`config.mk`:
```
export PLATFORM = ihp-sg13g2
export DESIGN_NAME = draw_player_flat
export DESIGN_NICKNAME = d
export VERILOG_FILES = /design/src/rtl/draw_player_if.sv /design/src/rtl/draw_player.sv /design/src/flat_wrapper.sv
export SDC_FILE = /design/constraint.sdc
export NUM_CORES = 1
export LEC_CHECK = 0
export BUFFER_PORTS_ARGS = -buffer_cell sg13g2_buf_2
export CORE_MARGIN = 20
export CORE_UTILIZATION = 55
export DETAILED_ROUTE_END_ITERATION = 12
export PLACE_DENSITY = 0.76
export RECOVER_POWER = 100
export SLEW_MARGIN = 20
export SYNTH_ARGS = -nofsm -noshare
export SYNTH_HDL_FRONTEND = slang
export SYNTH_SLANG_ARGS = --single-unit
```
`constraint.sdc`:
```
create_clock -name clk -period 1.9 [get_ports clk]
set_input_delay 0.19 -clock clk [delete_from_list [all_inputs] [get_ports clk]]
set_output_delay 0.19 -clock clk [all_outputs]
set_load 0.05 [all_outputs]
```
`src/rtl/draw_player_if.sv`:
```
// vga_pkg: screen constants shared by the video pipeline.
// vga_if: one stage's timing plus pixel colour.
`default_nettype none

package vga_pkg;
    localparam int          HOR_PIXELS = 1024;
    localparam int          VER_PIXELS = 768;
    localparam logic [11:0] BLUE       = 12'h00F;
endpackage

interface vga_if;
    logic [10:0] vcount;
    logic        vsync;
    logic        vblnk;
    logic [10:0] hcount;
    logic        hsync;
    logic        hblnk;
    logic [11:0] rgb;

    modport in  (input  vcount, vsync, vblnk, hcount, hsync, hblnk, rgb);
    modport out (output vcount, vsync, vblnk, hcount, hsync, hblnk, rgb);
endinterface

`default_nettype wire

```
`src/rtl/draw_player.sv`:
```
// draw_player: overlays a square sprite on the video stream and moves it
// once per frame, stopping at blue walls and at the screen edges.
`default_nettype none

module draw_player
    import vga_pkg::*;
#(
    parameter int unsigned SIZE         = 16,
    parameter int unsigned STEP         = 2,
    parameter int unsigned START_X      = 504,
    parameter int unsigned START_Y      = 376,
    parameter logic [11:0] PLAYER_COLOR = 12'hFF0
) (
    input  logic        clk,
    input  logic        rst,
    vga_if.in           vga_in,
    vga_if.out          vga_out,
    input  logic [3:0]  dir_req,
    output logic [10:0] player_x,
    output logic [10:0] player_y,
    output logic        moving
);

    typedef enum logic {IDLE, MOVE} state_t;
    typedef enum logic [2:0] {D_NONE, D_UP, D_DOWN, D_LEFT, D_RIGHT} dir_t;

    // Comparisons run at 12 bits so strip bounds never wrap.
    localparam logic [11:0] SZ     = 12'(SIZE);
    localparam logic [11:0] ST     = 12'(STEP);
    localparam logic [11:0] HP     = 12'(HOR_PIXELS);
    localparam logic [11:0] VP     = 12'(VER_PIXELS);
    localparam logic [10:0] STEP11 = 11'(STEP);

    state_t     state;
    dir_t       cur_dir, pending_dir, req_dir, go_dir;
    logic       vblnk_d, tick;
    logic       blk_u, blk_d, blk_l, blk_r;
    logic       bl_u, bl_d, bl_l, bl_r;
    logic       hit_u, hit_d, hit_l, hit_r;
    logic       in_cols, in_rows, active, wall, pend_ok, cur_ok;
    logic [11:0] x12, y12, h12, v12;
    logic [10:0] next_x, next_y;

    assign x12     = {1'b0, player_x};
    assign y12     = {1'b0, player_y};
    assign h12     = {1'b0, vga_in.hcount};
    assign v12     = {1'b0, vga_in.vcount};
    assign tick    = vga_in.vblnk & ~vblnk_d;
    assign active  = ~vga_in.hblnk & ~vga_in.vblnk;
    assign wall    = active && (vga_in.rgb == BLUE);
    assign in_cols = (h12 >= x12) && (h12 < x12 + SZ);
    assign in_rows = (v12 >= y12) && (v12 < y12 + SZ);

    assign hit_u = wall && in_cols && (v12 + ST >= y12) && (v12 < y12);
    assign hit_d = wall && in_cols && (v12 >= y12 + SZ) && (v12 < y12 + SZ + ST);
    assign hit_l = wall && in_rows && (h12 + ST >= x12) && (h12 < x12);
    assign hit_r = wall && in_rows && (h12 >= x12 + SZ) && (h12 < x12 + SZ + ST);

    assign bl_u = blk_u || (y12 < ST);
    assign bl_l = blk_l || (x12 < ST);
    assign bl_d = blk_d || (y12 + SZ + ST > VP);
    assign bl_r = blk_r || (x12 + SZ + ST > HP);

    assign moving = (state == MOVE);

    always_comb begin
        req_dir = D_NONE;
        if      (dir_req[3]) req_dir = D_UP;
        else if (dir_req[2]) req_dir = D_DOWN;
        else if (dir_req[1]) req_dir = D_LEFT;
        else if (dir_req[0]) req_dir = D_RIGHT;
    end

    always_comb begin
        pend_ok = 1'b0;
        cur_ok  = 1'b0;
        case (pending_dir)
            D_UP:    pend_ok = ~bl_u;
            D_DOWN:  pend_ok = ~bl_d;
            D_LEFT:  pend_ok = ~bl_l;
            D_RIGHT: pend_ok = ~bl_r;
            default: pend_ok = 1'b0;
        endcase
        case (cur_dir)
            D_UP:    cur_ok = ~bl_u;
            D_DOWN:  cur_ok = ~bl_d;
            D_LEFT:  cur_ok = ~bl_l;
            D_RIGHT: cur_ok = ~bl_r;
            default: cur_ok = 1'b0;
        endcase
        go_dir = D_NONE;
        if (pend_ok)     go_dir = pending_dir;
        else if (cur_ok) go_dir = cur_dir;
        next_x = player_x;
        next_y = player_y;
        case (go_dir)
            D_UP:    next_y = player_y - STEP11;
            D_DOWN:  next_y = player_y + STEP11;
            D_LEFT:  next_x = player_x - STEP11;
            D_RIGHT: next_x = player_x + STEP11;
            default: ;
        endcase
    end

    always_ff @(posedge clk) begin
        if (rst) begin
            vga_out.vcount <= '0;
            vga_out.vsync  <= 1'b0;
            vga_out.vblnk  <= 1'b0;
            vga_out.hcount <= '0;
            vga_out.hsync  <= 1'b0;
            vga_out.hblnk  <= 1'b0;
            vga_out.rgb    <= '0;
            player_x       <= 11'(START_X);
            player_y       <= 11'(START_Y);
            state          <= IDLE;
            cur_dir        <= D_NONE;
            pending_dir    <= D_NONE;
            {blk_u, blk_d, blk_l, blk_r} <= 4'b0;
            vblnk_d        <= 1'b0;
        end else begin
            vga_out.vcount <= vga_in.vcount;
            vga_out.vsync  <= vga_in.vsync;
            vga_out.vblnk  <= vga_in.vblnk;
            vga_out.hcount <= vga_in.hcount;
            vga_out.hsync  <= vga_in.hsync;
            vga_out.hblnk  <= vga_in.hblnk;
            vga_out.rgb    <= (active && in_cols && in_rows) ? PLAYER_COLOR : vga_in.rgb;
            vblnk_d        <= vga_in.vblnk;
            if (tick) begin
                // The tick sits in blanking, so no wall pixel is lost here.
                {blk_u, blk_d, blk_l, blk_r} <= 4'b0;
                pending_dir <= req_dir;
                if (go_dir != D_NONE) begin
                    cur_dir  <= go_dir;
                    player_x <= next_x;
                    player_y <= next_y;
                    state    <= MOVE;
                end else begin
                    state    <= IDLE;
                end
            end else begin
                blk_u <= blk_u | hit_u;
                blk_d <= blk_d | hit_d;
                blk_l <= blk_l | hit_l;
                blk_r <= blk_r | hit_r;
                if (req_dir != D_NONE) pending_dir <= req_dir;
            end
        end
    end

endmodule

`default_nettype wire

```
`src/flat_wrapper.sv`:
```
// flat-port wrapper written by rule: the top's interface ports become plain ports
module draw_player_flat import vga_pkg::*;
#(
    parameter int unsigned SIZE         = 16,
    parameter int unsigned STEP         = 2,
    parameter int unsigned START_X      = 504,
    parameter int unsigned START_Y      = 376,
    parameter logic [11:0] PLAYER_COLOR = 12'hFF0
)
  (clk, rst, dir_req, player_x, player_y, moving, vga_in_vcount, vga_in_vsync, vga_in_vblnk, vga_in_hcount, vga_in_hsync, vga_in_hblnk, vga_in_rgb, vga_out_vcount, vga_out_vsync, vga_out_vblnk, vga_out_hcount, vga_out_hsync, vga_out_hblnk, vga_out_rgb);
  vga_if vga_in_i ();
  vga_if vga_out_i ();
  input  logic clk;
  input  logic rst;
  input  logic [3:0] dir_req;
  output logic [10:0] player_x;
  output logic [10:0] player_y;
  output logic moving;
  input wire logic [$bits(vga_in_i.vcount)-1:0] vga_in_vcount;
  input wire logic [$bits(vga_in_i.vsync)-1:0] vga_in_vsync;
  input wire logic [$bits(vga_in_i.vblnk)-1:0] vga_in_vblnk;
  input wire logic [$bits(vga_in_i.hcount)-1:0] vga_in_hcount;
  input wire logic [$bits(vga_in_i.hsync)-1:0] vga_in_hsync;
  input wire logic [$bits(vga_in_i.hblnk)-1:0] vga_in_hblnk;
  input wire logic [$bits(vga_in_i.rgb)-1:0] vga_in_rgb;
  output wire logic [$bits(vga_out_i.vcount)-1:0] vga_out_vcount;
  output wire logic [$bits(vga_out_i.vsync)-1:0] vga_out_vsync;
  output wire logic [$bits(vga_out_i.vblnk)-1:0] vga_out_vblnk;
  output wire logic [$bits(vga_out_i.hcount)-1:0] vga_out_hcount;
  output wire logic [$bits(vga_out_i.hsync)-1:0] vga_out_hsync;
  output wire logic [$bits(vga_out_i.hblnk)-1:0] vga_out_hblnk;
  output wire logic [$bits(vga_out_i.rgb)-1:0] vga_out_rgb;
  assign vga_in_i.vcount = vga_in_vcount;
  assign vga_in_i.vsync = vga_in_vsync;
  assign vga_in_i.vblnk = vga_in_vblnk;
  assign vga_in_i.hcount = vga_in_hcount;
  assign vga_in_i.hsync = vga_in_hsync;
  assign vga_in_i.hblnk = vga_in_hblnk;
  assign vga_in_i.rgb = vga_in_rgb;
  assign vga_out_vcount = vga_out_i.vcount;
  assign vga_out_vsync = vga_out_i.vsync;
  assign vga_out_vblnk = vga_out_i.vblnk;
  assign vga_out_hcount = vga_out_i.hcount;
  assign vga_out_hsync = vga_out_i.hsync;
  assign vga_out_hblnk = vga_out_i.hblnk;
  assign vga_out_rgb = vga_out_i.rgb;
  draw_player #(.SIZE(SIZE), .STEP(STEP), .START_X(START_X), .START_Y(START_Y), .PLAYER_COLOR(PLAYER_COLOR)) u_core (.clk(clk), .rst(rst), .vga_in(vga_in_i), .vga_out(vga_out_i), .dir_req(dir_req), .player_x(player_x), .player_y(player_y), .moving(moving));
endmodule
```
Word-level counts from Yosys, hierarchy flattened:

Index checks and enable logic that the tools add are counted.

* flip-flop bits (word level): 71
* latch bits: 0
* RAM bits: 0
* bits in read-only memories: 0
* input bits: 44
* output and inout bits: 61
* word-level logic and storage cells: 112
* memories: 0

* add/subtract/negate cells: 10
* $mul: 0
* divide/modulo/power cells: 0
* order comparisons: 16
* equal/unequal tests: 13
* shift-type cells: 0
* mux-type cells: 14
* bitwise gates (word level): 13
* reduce and logical (&&, ||, !) cells: 29

Operators by type and width (count)
* $lt 11x12->1: 4
* $pmux 11 s2: 2
* $add 11x2->12 const B: 2
* $add 11x5->12 const B: 2
* $add 12x2->12 const B: 2
* $ge 11x12->1: 2
* $ge 12x11->1: 2
* $mux 3: 8
* $add 11x2->11 const B: 2
* $ge 11x11->1: 2
* $lt 11x11->1: 2
* $lt 11x2->1 const B: 2
* $sub 11x2->11 const B: 2
* $eq 3x2->1 const B: 6
* $logic_and 1x1->1: 15
* $eq 12x4->1 const B: 1
* $gt 12x10->1 const B: 1
* $gt 12x11->1 const B: 1
* $mux 12: 1
* $eq 3x1->1 const B: 3
* $eq 3x3->1 const B: 3
* $pmux 1 s4: 2
* $not 1->1: 7
* $reduce_and 3->1: 2
* other kinds (8): 19

Logic depth before layout (Yosys ltp):

Gate-level depths: netlist of run 1.

* depth after elaboration: 11
* depth in mapped cells: 13
* mapped depth without buffers: 10

Least setup slack after synthesis of run 1:

Ideal clock, no wire load.

* path type: register to register
* start point: register u_core.player_x[5]
* end point: register u_core.player_y[2]
* setup time: 0.122 ns
* data arrival time: 1.766 ns
* data required time: 1.778 ns
* setup slack: 0.012 ns
* cell stages (with the launch flop): 12
* path buffers: 2
* clock period less this slack: 1.888 ns
* cell sequence: dfrbpq_1 buf_2 nand3_1 nor4_2 or4_1 and2_1 nand4_1 nand2_1 buf_2 mux2_1 xnor2_1 nor2_1

* word-level cells in the longest chain between the ends: 11
* elaborated cells on any way between the ends: 18
* classes of those cells: add/sub (2); order compare (2); eq/ne (2); mux (5); bitwise (2); reduce/logical (5)

RTL lines
* start: declaration: RTL line draw_player.sv:19 `output logic [10:0] player_x,`
* start signal: assignment: RTL line draw_player.sv:114 `player_x <= 11'(START_X);`
* start signal: assignment: RTL line draw_player.sv:136 `player_x <= next_x;`
* $add 11x5->12: RTL line draw_player.sv:62 `assign bl_r = blk_r || (x12 + SZ + ST > HP);`
* $add 12x2->12: RTL line draw_player.sv:62
* $gt 12x11->1: RTL line draw_player.sv:62
* $logic_or 1x1->1: RTL line draw_player.sv:62
* $not 1->1: RTL line draw_player.sv:81, draw_player.sv:88
* $pmux 1 s4: RTL line draw_player.sv:84 `case (cur_dir)`
* $mux 3: RTL line draw_player.sv:93 `else if (cur_ok) go_dir = cur_dir;`
* $mux 3 (*): RTL line draw_player.sv:92 `if (pend_ok) go_dir = pending_dir;`
* $eq 3x1->1 or $eq 3x2->1 (tied branches): RTL line draw_player.sv:96 `case (go_dir)`
* $reduce_bool 2->1 (no source line)
* $reduce_and 3->1 (no source line)
* end signal: assignment: RTL line draw_player.sv:115 `player_y <= 11'(START_Y);`
* end signal: assignment: RTL line draw_player.sv:137 `player_y <= next_y;`
* end: declaration: RTL line draw_player.sv:20 `output logic [10:0] player_y,`

Every way passes the cells marked *; elsewhere a longest branch is shown, timed or not.
A chain may end at the register's enable or synchronous reset.

Final worst setup path of run 1:

* start point: register u_core.player_y[1]
* end point: register u_core.blk_r

* word-level cells in the longest chain between the ends: 7
* elaborated cells on any way between the ends: 8
* classes of those cells: add/sub (1); order compare (2); bitwise (1); reduce/logical (4)

RTL lines
* $add 11x5->12: RTL line draw_player.sv:52 `assign in_rows = (v12 >= y12) && (v12 < y12 + SZ);`
* $lt 11x12->1: RTL line draw_player.sv:52
* $logic_and 1x1->1 (*): RTL line draw_player.sv:52
* $logic_and 1x1->1 (*) (3 in series): RTL line draw_player.sv:57 `assign hit_r = wall && in_rows && (h12 >= x12 + SZ) && (h12 < x12 + SZ + ST);`
* $or 1x1->1 (*): RTL line draw_player.sv:146 `blk_r <= blk_r | hit_r;`
* end signal: assignment: RTL line draw_player.sv:146
* end: declaration: RTL line draw_player.sv:37 `logic blk_u, blk_d, blk_l, blk_r;`

Marked as above.

==> summary by stage, run 1 <==
Layout
The area growth from synthesis to layout is 25.1%. Once layout is done, the placed cells without fillers occupy 13,300 sq um. The number of antenna diodes in the final layout is 0. The ratio of cells with drive above 1 in the final layout is 0.145. The filler cell count in the final layout is 956.

The number of nets in the layout is 1,113. Measured on the finished design, the core utilization comes to 0.704.

Die
105 I/O pins were placed. The region available for standard cell placement spans 18,900 sq um. Row generation in the floorplan step produced 36 rows. For this configuration, the core starts out at a cell density of 0.562. The die boundary width is 179 um. In this run the vertical extent of the chip is 179 um. The inserted tap cell count is 0.

The total die area is 32,000 sq um.

Pwr
The static leakage power is 0.427 uW. The share of total power dissipated in sequential elements is 0.457. The combinational share of power is 0.131. Summed over all nets, the switching power comes to 921 uW. Cell internal power was estimated by the tool at 3470 uW. Of the total power, the share spent switching nets is 0.210. The peak ir drop on the vdd network is 0.0135 V. The power after layout is 4400 uW.

The power density over the cells is 331 nW/um^2. The clock group share of total power is 0.411.

Place
Once placement finished, the instance area stood at 12,100 sq um. The count of input and output buffers is 102. After legalization and detailed placement, the total HPWL measured 20.2 mm. The routability congestion estimate is 0.523.

Drt
The routed design uses 1.70 mm of Metal4 wire. Once detail routing completed, the nets flagged for antenna violations numbered 0. The routed length per placed instance is 23.7 um. Summed over all nets, wire length on Metal3 after detailed routing comes to 10.8 mm. The DRC violation total after the first TritonRoute iteration is 466.

The Metal2 wire length is 13.0 mm. The first TritonRoute pass finished after 5 iterations. Across all layers, the routed design uses 6,675 vias. After detailed routing, the total wire length is 25.5 mm.

After detailed routing, the number of remaining DRC violations is 0. The ratio of routed vias to standard cells is 6.19.

Setup path
For the worst setup path, the data arrival time is 2.12 ns. The worst setup path is of the reg2reg kind. The critical path goes through nor2b_2, a221oi_1, buf_1, or3_1, a221oi_1, o21ai_1, a221oi_1, buf_2, nand4_1, nor3_1, o21ai_1, o21ai_1.

The largest individual stage delay along the critical path comes from the cell sg13g2_a221oi_1. Along the worst path, the maximum fanout reaches 5. The type of element capturing the critical path is a flip-flop. The category of the worst setup path launch point is a flip-flop.

The worst path required time is 2.05 ns. The family with the most delay on the worst path is compound AO/OA/AOI/OAI gates. The critical path contains buffers and inverters numbering 2 combined. In this design, the stage delay of the slowest critical-path cell is 0.23 ns.

Worst hold path
In this run the worst hold path is classified as in2reg.

STA
The post-layout minimum cycle time is 1.97 ns. At the pin with the least slew margin, the transition time is 0.309 ns. The total count of hold-check failures in the final report is 0.

The number of max-fanout violations in the final report came to 1. After layout, the worst setup slack is -0.0690 ns. Dividing the final minimum period by the clock period gives 1.04. Timing would allow up to 508 MHz. The worst slew margin relative to its limit is 0.877. The worst setup skew after layout is 0.00740 ns. For the final routed database, the setup TNS stands at -0.0690 ns. Setup repair after global routing could not meet its margin everywhere. Setup violations remaining at the end of the flow were counted as 1.

The count of final max-slew check failures was 0.

CTS
TritonCTS built the clock tree. The CTS buffer count is 17. The buffer depth of the longest clock path is 2.

The clock latency reported for the late side of the worst-skew pair is 0.29 ns. The root buffer cell is sg13g2_buf_8. After clock tree synthesis, the clock-pin slew on the worst setup and hold paths is 0.03 ns. The sink count of the clock tree is 69. The level count of the clock H-tree is 4. The number of hold buffers added after CTS is 0.

Global routing
For this run the aggregate overflow at the end of global routing stands at 0. Entering global routing, the biggest net connects 17 pins. The number of global-route vias before repair came to 6,271. The overall fraction of global-route tracks in use is 0.107. The first global-routing pass estimated 40.0 mm of wire. The initial antenna violation count came to 0.

Synth
The primary flip-flop cell chosen by synthesis mapping is sg13g2_dfrbpq_1. The combined area of all synthesized cells is 10,600 sq um. After synthesis the netlist holds a flip-flop and latch count of 69.

For this run, the number of Yosys warnings is 1. The number of distinct library cell variants in the gate-level netlist after synthesis is 42. Of the synthesized area, sequential elements account for 0.318. Synthesis produced a netlist whose cell count is 808. Each instance of the synthesized netlist takes up on average 13.1 sq um.

Run
The tool flagged a number of max-cap violations equal to 0.

Run status
The final reports fail on fanout limit, setup timing. The run finished, with violations left.
final cells by class:
cell class / count / area (sq um) / area share
Clock buffer: 17 / 749 / 0.0564
Clock inverter: 11 / 59.9 / 0.00451
Inverter: 36 / 210 / 0.0158
Multi-Input combinational cell: 627 / 6340 / 0.478
Sequential cell: 69 / 3390 / 0.255
Tie cell: 71 / 515 / 0.0388
Timing Repair Buffer: 247 / 2010 / 0.152
sequential cells by signal, summed over array words and instances (netlist names):
| name | flops |
|---|---|
| u_core.cur_dir | 3 |
| u_core.player_x | 10 |
| u_core.blk_u | 1 |
| u_core.vga_out.hsync | 1 |
| u_core.blk_l | 1 |
| u_core.pending_dir | 3 |
| u_core.blk_d | 1 |
| u_core.vblnk_d | 1 |
| u_core.player_y | 10 |
| u_core.vga_out.rgb | 12 |
| u_core.vga_out.hcount | 11 |
| u_core.vga_out.vsync | 1 |
| u_core.vga_out.vcount | 11 |
| u_core.vga_out.hblnk | 1 |
| u_core.blk_r | 1 |
| u_core.moving | 1 |
stage by stage:
stage | setup WS, ns | instances | hold slack [ns]
after CTS | -0.00202 | 1051 | 0.0181
after global placement | 0.00516 | 1023 | 0.278
after detailed placement | -0.0798 | 1023 | 0.288
after floorplan | 0.0121 | 877 | 0.249
final | -0.0690 | 1078 | 0.0376
after global routing | -0.191 | 1078 | 0.0154
metal layers:
metal   GRT usage  part of all wire
Metal3      0.159              0.42
Metal5          0                 0
Metal4    0.00500             0.067
Metal2      0.278              0.51
power by group through the flow:
stage | combinational, uW | sequential, uW | clock (uW)
6_report | 576 | 2010 | 1810
5_1_grt | 625 | 2010 | 1900
4_1_cts | 548 | 2010 | 1840
3_5_place_dp | 544 | 2020 | 0
3_3_place_gp | 527 | 2020 | 0
2_1_floorplan | 314 | 2100 | 0
repair_timing:
action | 4_1_cts | 5_1_grt
resized for setup | 3 | 46
pin swaps | 4 | 54
setup buffers | 0 | 27
hold endpoints to repair | 0 | 0
setup endpoints to repair | 10 | 37
path summary, 6_finish.rpt:
path	start	end	slack, ns	cells after the start
setup / recovery	u_core.player_y[1]	u_core.blk_r	-0.07	12
hold / removal	dir_req[3]	u_core.pending_dir[2]	0.04	2
setup reg to reg	u_core.player_y[1]	u_core.blk_r	-0.07	12
hold reg to reg	u_core.blk_l	u_core.blk_l	0.30	2
synthesized netlist by cell type (all sizes together), types with 13 or more instances:
| cell | count | area share |
|---|---|---|
| mux2 | 18 | 0.031 |
| nor2 | 98 | 0.068 |
| a221oi | 22 | 0.030 |
| nor3 | 35 | 0.031 |
| and2 | 23 | 0.020 |
| nor2b | 32 | 0.028 |
| o21ai | 76 | 0.065 |
| a21oi | 67 | 0.058 |
| a22oi | 14 | 0.014 |
| or2 | 20 | 0.017 |
| dfrbpq | 69 | 0.32 |
| nand4 | 22 | 0.023 |
| nor4 | 20 | 0.024 |
| buf | 74 | 0.076 |
| nand2 | 43 | 0.030 |
| nand2b | 40 | 0.035 |
| inv | 36 | 0.020 |
| xnor2 | 13 | 0.018 |
| nand3 | 29 | 0.025 |
cell families after synthesis:
| group | Yosys count | synth area share |
|---|---|---|
| DFF | 69 | 0.318 |
| muxes | 18 | 0.0308 |
| xor gates and xnor gates | 16 | 0.0219 |
| buffers and inverters | 110 | 0.0962 |
| AOI/OAI and AO/OA | 190 | 0.180 |
| and+or+nand+nor | 403 | 0.351 |
| other | 2 | 0.00137 |
layout by cell type, fill, tap and decap left out, types with 3 or more instances in the layout:
master           synthesis  routed
sg13g2_nor4_1           17      11
sg13g2_o21ai_1          76      76
sg13g2_inv_1            34      45
sg13g2_a21oi_2           1       7
sg13g2_a22oi_1          14      14
sg13g2_and2_1           23      23
sg13g2_tiehi             1      69
sg13g2_nand2b_2          1       3
sg13g2_nor2_2            3       6
sg13g2_nor2b_1          30      30
sg13g2_nor3_2            2       4
sg13g2_nor3_1           33      31
sg13g2_buf_1            42     156
sg13g2_buf_2            21      84
sg13g2_a221oi_1         22      22
sg13g2_or4_1             7       7
sg13g2_nand2b_1         39      37
sg13g2_buf_16            3      16
sg13g2_buf_4             1       5
sg13g2_xnor2_1          13      13
sg13g2_and4_1            5       3
sg13g2_or2_1            20      19
sg13g2_and3_1            9       8
sg13g2_nand2_1          41      40
sg13g2_nand3_1          29      29
sg13g2_buf_8             7       3
sg13g2_xor2_1            3       3
sg13g2_nand3b_1         10      10
sg13g2_a21oi_1          66      60
sg13g2_nand4_1          22      22
sg13g2_dfrbpq_2          0       6
sg13g2_nor2_1           95      92
sg13g2_dfrbpq_1         69      63
sg13g2_nor4_2            3       9
sg13g2_a21o_1           11      10
sg13g2_mux2_1           18      18
sg13g2_or3_1             9       9
sg13g2_nand2_2           2       3
(Power assumes the default switching activity.)
==> run 2: changes to the inputs <==
--- a/config.mk
+++ b/config.mk
@@ -7,9 +7,10 @@
 export LEC_CHECK = 0
 export BUFFER_PORTS_ARGS = -buffer_cell sg13g2_buf_2
 export CORE_MARGIN = 20
-export CORE_UTILIZATION = 55
+export CORE_UTILIZATION = 53
 export DETAILED_ROUTE_END_ITERATION = 12
-export PLACE_DENSITY = 0.76
+export MAX_ROUTING_LAYER = Metal4
+export PLACE_DENSITY = 0.77
 export RECOVER_POWER = 100
 export SLEW_MARGIN = 20
 export SYNTH_ARGS = -nofsm -noshare
==> constraint.sdc (replaced) <==
create_clock -name clk -period 1.6 [get_ports clk]
set_input_delay 0.16 -clock clk [delete_from_list [all_inputs] [get_ports clk]]
set_output_delay 0.16 -clock clk [all_outputs]
set_load 0.05 [all_outputs]
==> run 2 against run 1 <==
Effect of this change:
- the run still ends with fanout limit, setup timing unresolved
- register-to-register slack got worse by 0.26 ns
- combinational power increased by 45%
- fmax is 1.9% higher
- cell count is 19% higher
- critical endpoint is now u_core.vga_out.rgb[2]
- largest power group unchanged
- highest routed layer unchanged
==> summary by stage, run 2 (same netlist as run 1, synthesis figures left out) <==
Drt
The topmost layer with routed signal wires is Metal4. The Metal2 wire length is 15.2 mm (+16%). The detailed-route DRC error count is 0 (unchanged).

The routed length per placed instance came to 22.8 um (-3.4%). The number of iterations in the first detailed-routing pass is 5 (unchanged). The detailed-route via count is 7,552 (+13%). The antenna violation net count after detailed routing is 0 (unchanged). The total detailed-routing wirelength is 29.2 mm (+15%). The DRC violation total after the first TritonRoute iteration is 584 (+25%). The ratio of routed vias to standard cells is 5.90 (-4.7%).

The wire length on Metal3 was 11.7 mm (+8.5%). The Metal4 routed wirelength was 2.40 mm (+41%).

Die
The total die area is 33,000 sq um (+2.9%). The height of the chip is 182 um (+1.5%). The number of placement rows came to 36 (unchanged). The inserted tap cell count is 0 (unchanged). The die boundary width is 182 um (+1.5%). The starting utilization of the core area was 0.553 (-0.00956).

The core area is 19,200 sq um (+1.7%). The number of ports placed on the die boundary is 105 (unchanged).

Worst hold path
The classification of the worst-slack hold path is in2reg.

Pwr
The power after layout is 5410 uW (+23%). The static leakage power is 0.362 uW (-15%). The peak ir drop on the vdd network is 0.00912 V (-32%).

The power density over the cells came to 355 nW/um^2 (+7.3%).

Setup path
STA classifies the critical path startpoint as a flip-flop. The largest individual stage delay along the critical path comes from the cell sg13g2_dfrbpq_2. Walking the worst path, the cells encountered are nor2b_2, a221oi_1, buf_2, or3_2, a221oi_1, o21ai_1, a221oi_1, buf_2, nand2_2, nor4_2, buf_1, nor2_2, and2_1. The endpoint arrival time on the critical path is 2.11 ns (about the same).

The critical path buffer and inverter count was 3 (+1). The worst path required time was 1.78 ns (-0.27 ns). The biggest cell delay along the critical path is 0.20 ns (-0.03 ns). The worst setup path is captured at a flip-flop. The maximum fanout encountered on the critical timing path came to 4 (-1).

The most frequent cell on the critical path is sg13g2_a221oi_1. The start-to-end type of the worst setup path is reg2reg. Among cell families on the critical path, the largest total delay comes from simple AND/OR/NAND/NOR gates.

Layout
The cell area after layout is 15,300 sq um (+15%). In the final layout, the registers with the most flip-flops are u_core.vga_out.rgb (12), u_core.vga_out.hcount (11), u_core.vga_out.vcount (11). The number of nets in the layout is 1,312 (+18%). The ratio of cells with drive above 1 in the final layout is 0.168 (+0.0233). The register with the most flip-flops is u_core.vga_out.rgb. The leading cell type in the layout, fill and taps excluded is sg13g2_buf_1. The count of inserted antenna diode cells is 0 (unchanged). The post-layout utilization of the core is 0.794 (+0.0904).

The number of flip-flops in the largest register is 12 (unchanged). In the layout the commonest cells are sg13g2_buf_1, sg13g2_buf_2, sg13g2_nor2_1. The area growth from synthesis to layout is 43.7%.

STA
The worst setup skew after layout is 0.00979 ns (+0.00240 ns). The achievable frequency is 518 MHz (+1.9%). The worst-case setup margin in the final layout is -0.332 ns (-0.263 ns). The count of final max-slew check failures came to 0 (unchanged). The number of max-fanout violations in the final report is 1 (unchanged). The period utilization is 1.21 (+0.171). Setup repair after global routing could not meet its margin everywhere.

The slew of the pin with the lowest slew margin is 0.254 ns (-0.0550 ns). The number of setup violations in the final report came to 40 (+39). The summed negative setup slack over all endpoints is -10.45 ns (-10.38 ns). The post-layout minimum cycle time was 1.93 ns (-0.0373 ns). The worst slew margin relative to its limit is 0.899 (+0.0219). The total count of hold-check failures in the final report came to 0 (unchanged).

Global routing
The largest net degree at the start of global routing is 17 (unchanged). The leftover overflow at the end of global routing is 0 (unchanged). The overall fraction of global-route tracks in use is 0.157 (+0.0501). The number of global-route vias before repair is 7,185 (+15%). The wire length of the first global-routing pass was 44.6 mm (+12%). The initial antenna violation count is 0 (unchanged).

Place
The count of input and output buffers was 102 (unchanged). The routability congestion estimate is 0.670 (+28%). The pre-CTS setup slack came to -0.283 ns (-0.203 ns).

The half-perimeter wire length after placement is 20.9 mm (+3.2%). The cell area reported after detailed placement is 13,400 sq um (+11%).

CTS
The buffer depth of the longest clock path was 2 (unchanged). The sink count of the clock tree is 69 (unchanged). The CTS buffer count is 17 (unchanged). The clock latency reported for the late side of the worst-skew pair is 0.30 ns (about the same). The level count of the clock H-tree is 4 (unchanged). The root buffer cell is sg13g2_buf_8. The post-CTS clock slew at the launch and capture registers of the worst setup and hold paths is 0.03 ns (about the same).

TritonCTS built the clock tree.

Run
The total of max-cap violations came to 0 (unchanged).

Run status
The flow ran to the end, but the final reports show violations. The checks that failed: fanout limit, setup timing.
run 2: path summary, 6_finish.rpt:
| check | startpoint | end | slack [ns] | cells past startpoint |
|---|---|---|---|---|
| max | u_core.player_y[1] | u_core.vga_out.rgb[2] | -0.33 | 13 |
| min | vga_in_hcount[0] | u_core.vga_out.hcount[0] | 0.02 | 2 |
| max reg2reg | u_core.player_y[1] | u_core.vga_out.rgb[2] | -0.33 | 13 |
| min reg2reg | u_core.moving | u_core.moving | 0.31 | 2 |
run 2: what timing repair did:
action                                  CTS  global route
endpoints found under the hold margin     4             2
gates resized for setup                  40            38
pin swaps                                60            56
endpoints found under the setup margin   40            40
setup buffers                            53            28
hold buffers                              3             2
run 2: through the flow:
| stage | hold WS (ns) | instances |
|---|---|---|
| floorplan | 0.219 | 877 |
| CTS | 0.000194 | 1255 |
| global placement | 0.286 | 1171 |
| detailed placement | 0.292 | 1171 |
| finish | 0.0218 | 1280 |
| global route | 0.00459 | 1280 |
run 2: report_power, final:
| part | internal (uW) | switching (uW) |
|---|---|---|
| combinational | 346 | 491 |
| sequential | 2370 | 21.3 |
| clock | 1540 | 650 |
run 2: cell type report:
class,instances,area [sq um]
Clock buffer,20,771
Clock inverter,11,59.9
Fill cell,819,3950
Inverter,36,210
Multi-Input combinational cell,627,6500
Sequential cell,69,3410
Tie cell,71,515
Timing Repair Buffer,446,3790
run 2: per-layer routing:
layer	vias to the layer above	GRT usage
Metal5	-	-
Metal1	3744	-
Metal3	400	0.167
Metal4	0	0.00773
Metal2	3408	0.293
==> run 3: changes to the inputs <==
--- a/config.mk
+++ b/config.mk
@@ -7,10 +7,10 @@
 export LEC_CHECK = 0
 export BUFFER_PORTS_ARGS = -buffer_cell sg13g2_buf_2
 export CORE_MARGIN = 20
-export CORE_UTILIZATION = 53
+export CORE_UTILIZATION = 55
 export DETAILED_ROUTE_END_ITERATION = 12
 export MAX_ROUTING_LAYER = Metal4
-export PLACE_DENSITY = 0.77
+export PLACE_DENSITY = 0.76
 export RECOVER_POWER = 100
 export SLEW_MARGIN = 20
 export SYNTH_ARGS = -nofsm -noshare
==> constraint.sdc (replaced) <==
create_clock -name clk -period 2.2 [get_ports clk]
set_input_delay 0.22 -clock clk [delete_from_list [all_inputs] [get_ports clk]]
set_output_delay 0.22 -clock clk [all_outputs]
set_load 0.05 [all_outputs]
==> run 3 against run 2 <==
Effect of this change:
- fmax is 8.5% lower
- critical path type unchanged
- clock power shrank 28%
- the flow finishes with violations (fanout limit)
- register-to-register slack better by 0.42 ns
==> summary by stage, run 3 (same netlist as run 1, synthesis figures left out) <==
CTS
The number of hold buffers added after CTS is 0 (-3). The level count of the clock H-tree is 4 (unchanged). The sink count of the clock tree was 69 (unchanged).

The CTS buffer count is 17 (unchanged). The root buffer cell is sg13g2_buf_8. The clock tree from TritonCTS is done. The clock latency reported for the late side of the worst-skew pair was 0.29 ns (about the same). The buffer depth of the longest clock path is 2 (unchanged).

The post-CTS clock slew at the launch and capture registers of the worst setup and hold paths is 0.03 ns (about the same).

STA
The number of max-fanout violations in the final report is 1 (unchanged). The achievable frequency is 474 MHz (-8.5%). The count of final max-slew check failures is 0 (unchanged). The summed negative setup slack over all endpoints came to 0 ns (+10.45 ns). The period utilization was 0.959 (-0.248). The post-layout minimum cycle time came to 2.11 ns (+0.179 ns). The number of setup violations in the final report was 0 (-100%). The total count of hold-check failures in the final report is 0 (unchanged). Setup repair after global routing left no endpoint under its margin. The worst setup skew after layout was 0.00774 ns (-0.00205 ns). The slew of the pin with the lowest slew margin is 0.383 ns (+0.129 ns).

The worst-case setup margin in the final layout came to 0.0895 ns (+0.421 ns). The worst slew margin relative to its limit is 0.847 (-0.0515).

Drt
The antenna violation net count after detailed routing is 0 (unchanged). The Metal4 routed wirelength is 1.45 mm (-40%). The number of iterations in the first detailed-routing pass was 5 (unchanged). The detailed-route via count is 6,294 (-17%).

The DRC violation total after the first TritonRoute iteration is 428 (-27%). The wire length on Metal3 is 10.2 mm (-13%). The detailed-route DRC error count was 0 (unchanged). The routed length per placed instance is 24.3 um (+6.2%).

The Metal2 wire length came to 12.7 mm (-16%). The total detailed-routing wirelength is 24.4 mm (-17%). The ratio of routed vias to standard cells is 6.27 (+6.3%).

Run status
The flow ran to the end, but the final reports show violations. The final reports fail on fanout limit.

Global routing
The largest net degree at the start of global routing was 17 (unchanged). The overall fraction of global-route tracks in use is 0.142 (-0.0152). The number of global-route vias before repair came to 6,013 (-16%). The wire length of the first global-routing pass is 38.2 mm (-14%).

The initial antenna violation count is 0 (unchanged). The leftover overflow at the end of global routing came to 0 (unchanged).

Die
The starting utilization of the core area came to 0.562 (+0.00956). The number of placement rows is 36 (unchanged). The number of ports placed on the die boundary is 105 (unchanged). The total die area is 32,000 sq um (-2.8%). The die boundary width is 179 um (-1.4%). The core area was 18,900 sq um (-1.7%). The height of the chip was 179 um (-1.4%). The inserted tap cell count is 0 (unchanged).

Pwr
The sequential group share of total power was 0.461 (+0.019). The fraction of power spent switching nets is 0.211 (-0.00390). The power density over the cells came to 302 nW/um^2 (-15%).

The peak ir drop on the vdd network came to 0.0109 V (+20%). The design internal power was 2970 uW (-30%). The clock group share of total power is 0.419 (+0.015).

The combinational share of power is 0.120 (-0.035). The net switching power figure is 793 uW (-32%). The static leakage power came to 0.465 uW (+29%). The power after layout is 3760 uW (-30%).

Setup path
The endpoint arrival time on the critical path is 2.28 ns (+0.17 ns). The maximum fanout encountered on the critical timing path is 7 (+3). The type of element capturing the critical path is a flip-flop.

The setup path with the least slack is of type reg2reg. The worst path required time came to 2.37 ns (+0.59 ns). The reg-to-reg setup timing slack is 0.09 ns (+0.42 ns). The category of the worst setup path launch point is a flip-flop.

Layout
The register area is 3380 sq um (-0.90%). The filler cell count in the final layout is 1,010 (+23%). The number of flip-flops in the largest register is 12 (unchanged).

The register with the most flip-flops in the final layout is u_core.vga_out.rgb. The ratio of cells with drive above 1 in the final layout is 0.0777 (-0.0903). The count of inserted antenna diode cells was 0 (unchanged). The area occupied by multi-input gates came to 6190 sq um (-4.7%). In the final layout, the registers with the most flip-flops are u_core.vga_out.rgb (12), u_core.vga_out.hcount (11), u_core.vga_out.vcount (11). The leading cell type in the layout, fill and taps excluded is sg13g2_buf_1. The top cell types in the final layout, fill and taps aside, are sg13g2_buf_1, sg13g2_nor2_1, sg13g2_o21ai_1. The number of nets in the layout was 1,039 (-21%). Compared with the post-synthesis result, the final layout area differs by 17.3%.

Place
The pre-CTS setup slack came to 0.150 ns (+0.433 ns). The half-perimeter wire length after placement is 19.3 mm (-7.4%). The count of input and output buffers is 102 (unchanged). The routability congestion estimate is 0.646 (-3.6%).

Run
The total of max-cap violations is 0 (unchanged).

Worst hold path
The classification of the worst-slack hold path is in2reg.
## run 3: power groups by stage
stage | Sequential, uW | Combinational [uW] | Clock (uW)
after global placement | 1750 | 440 | 0
final | 1740 | 452 | 1580
after global routing | 1740 | 491 | 1650
after floorplan | 1820 | 271 | 0
after CTS | 1740 | 455 | 1600
after detailed placement | 1750 | 452 | 0
## run 3: timing repair
action,in CTS,in global routing
gates resized for setup,0,1
setup buffers,0,3
setup endpoints to repair,0,11
## run 3: final timing paths
kind,startpoint,end,depth (start not counted)
hold reg to reg,u_core.blk_l,u_core.blk_l,2
setup reg to reg,u_core.player_y[1],u_core.blk_d,11
setup / recovery,u_core.player_y[1],u_core.blk_d,11
hold / removal,dir_req[3],u_core.pending_dir[1],2
## run 3: worst max-delay path, cell delays in order, from the launching register on
cell and delay (ns):
sg13g2_dfrbpq_1 0.24, sg13g2_buf_1 0.13, sg13g2_nand2b_1 0.12, sg13g2_a221oi_1 0.11, sg13g2_nor4_2 0.28, sg13g2_a21oi_1 0.08, sg13g2_nor4_1 0.25, sg13g2_a221oi_1 0.14
sg13g2_a22oi_1 0.22, sg13g2_o21ai_1 0.13, sg13g2_o21ai_1 0.15, sg13g2_and3_1 0.15
## run 3: final cells by class
class	count	area share
multi-input combinational	627	0.497
sequential	69	0.272
timing repair buffer	173	0.108
clock buffer	17	0.0602
tie	71	0.0414
inverter	36	0.0169
clock inverter	11	0.00481
## run 3: through the flow
| stage | std cells | area, sq um | utilization | hold slack [ns] |
|---|---|---|---|---|
| floorplan | 877 | 11100 | - | 0.263 |
| global placement | 973 | 11700 | 0.622 | 0.283 |
| detailed placement | 973 | 11700 | 0.622 | 0.286 |
| CTS | 1001 | 12500 | 0.665 | 0.0356 |
| global route | 1004 | 12400 | 0.659 | 0.0392 |
| finish | 1004 | 12400 | 0.659 | 0.0629 |
## run 3: layer usage
metal   track usage  up-vias  part of all wire
Metal5            -        -                 0
Metal4      0.00500        0             0.059
Metal3        0.150      274              0.42
Metal2        0.268     2838              0.52
Metal1            -     3182                 -
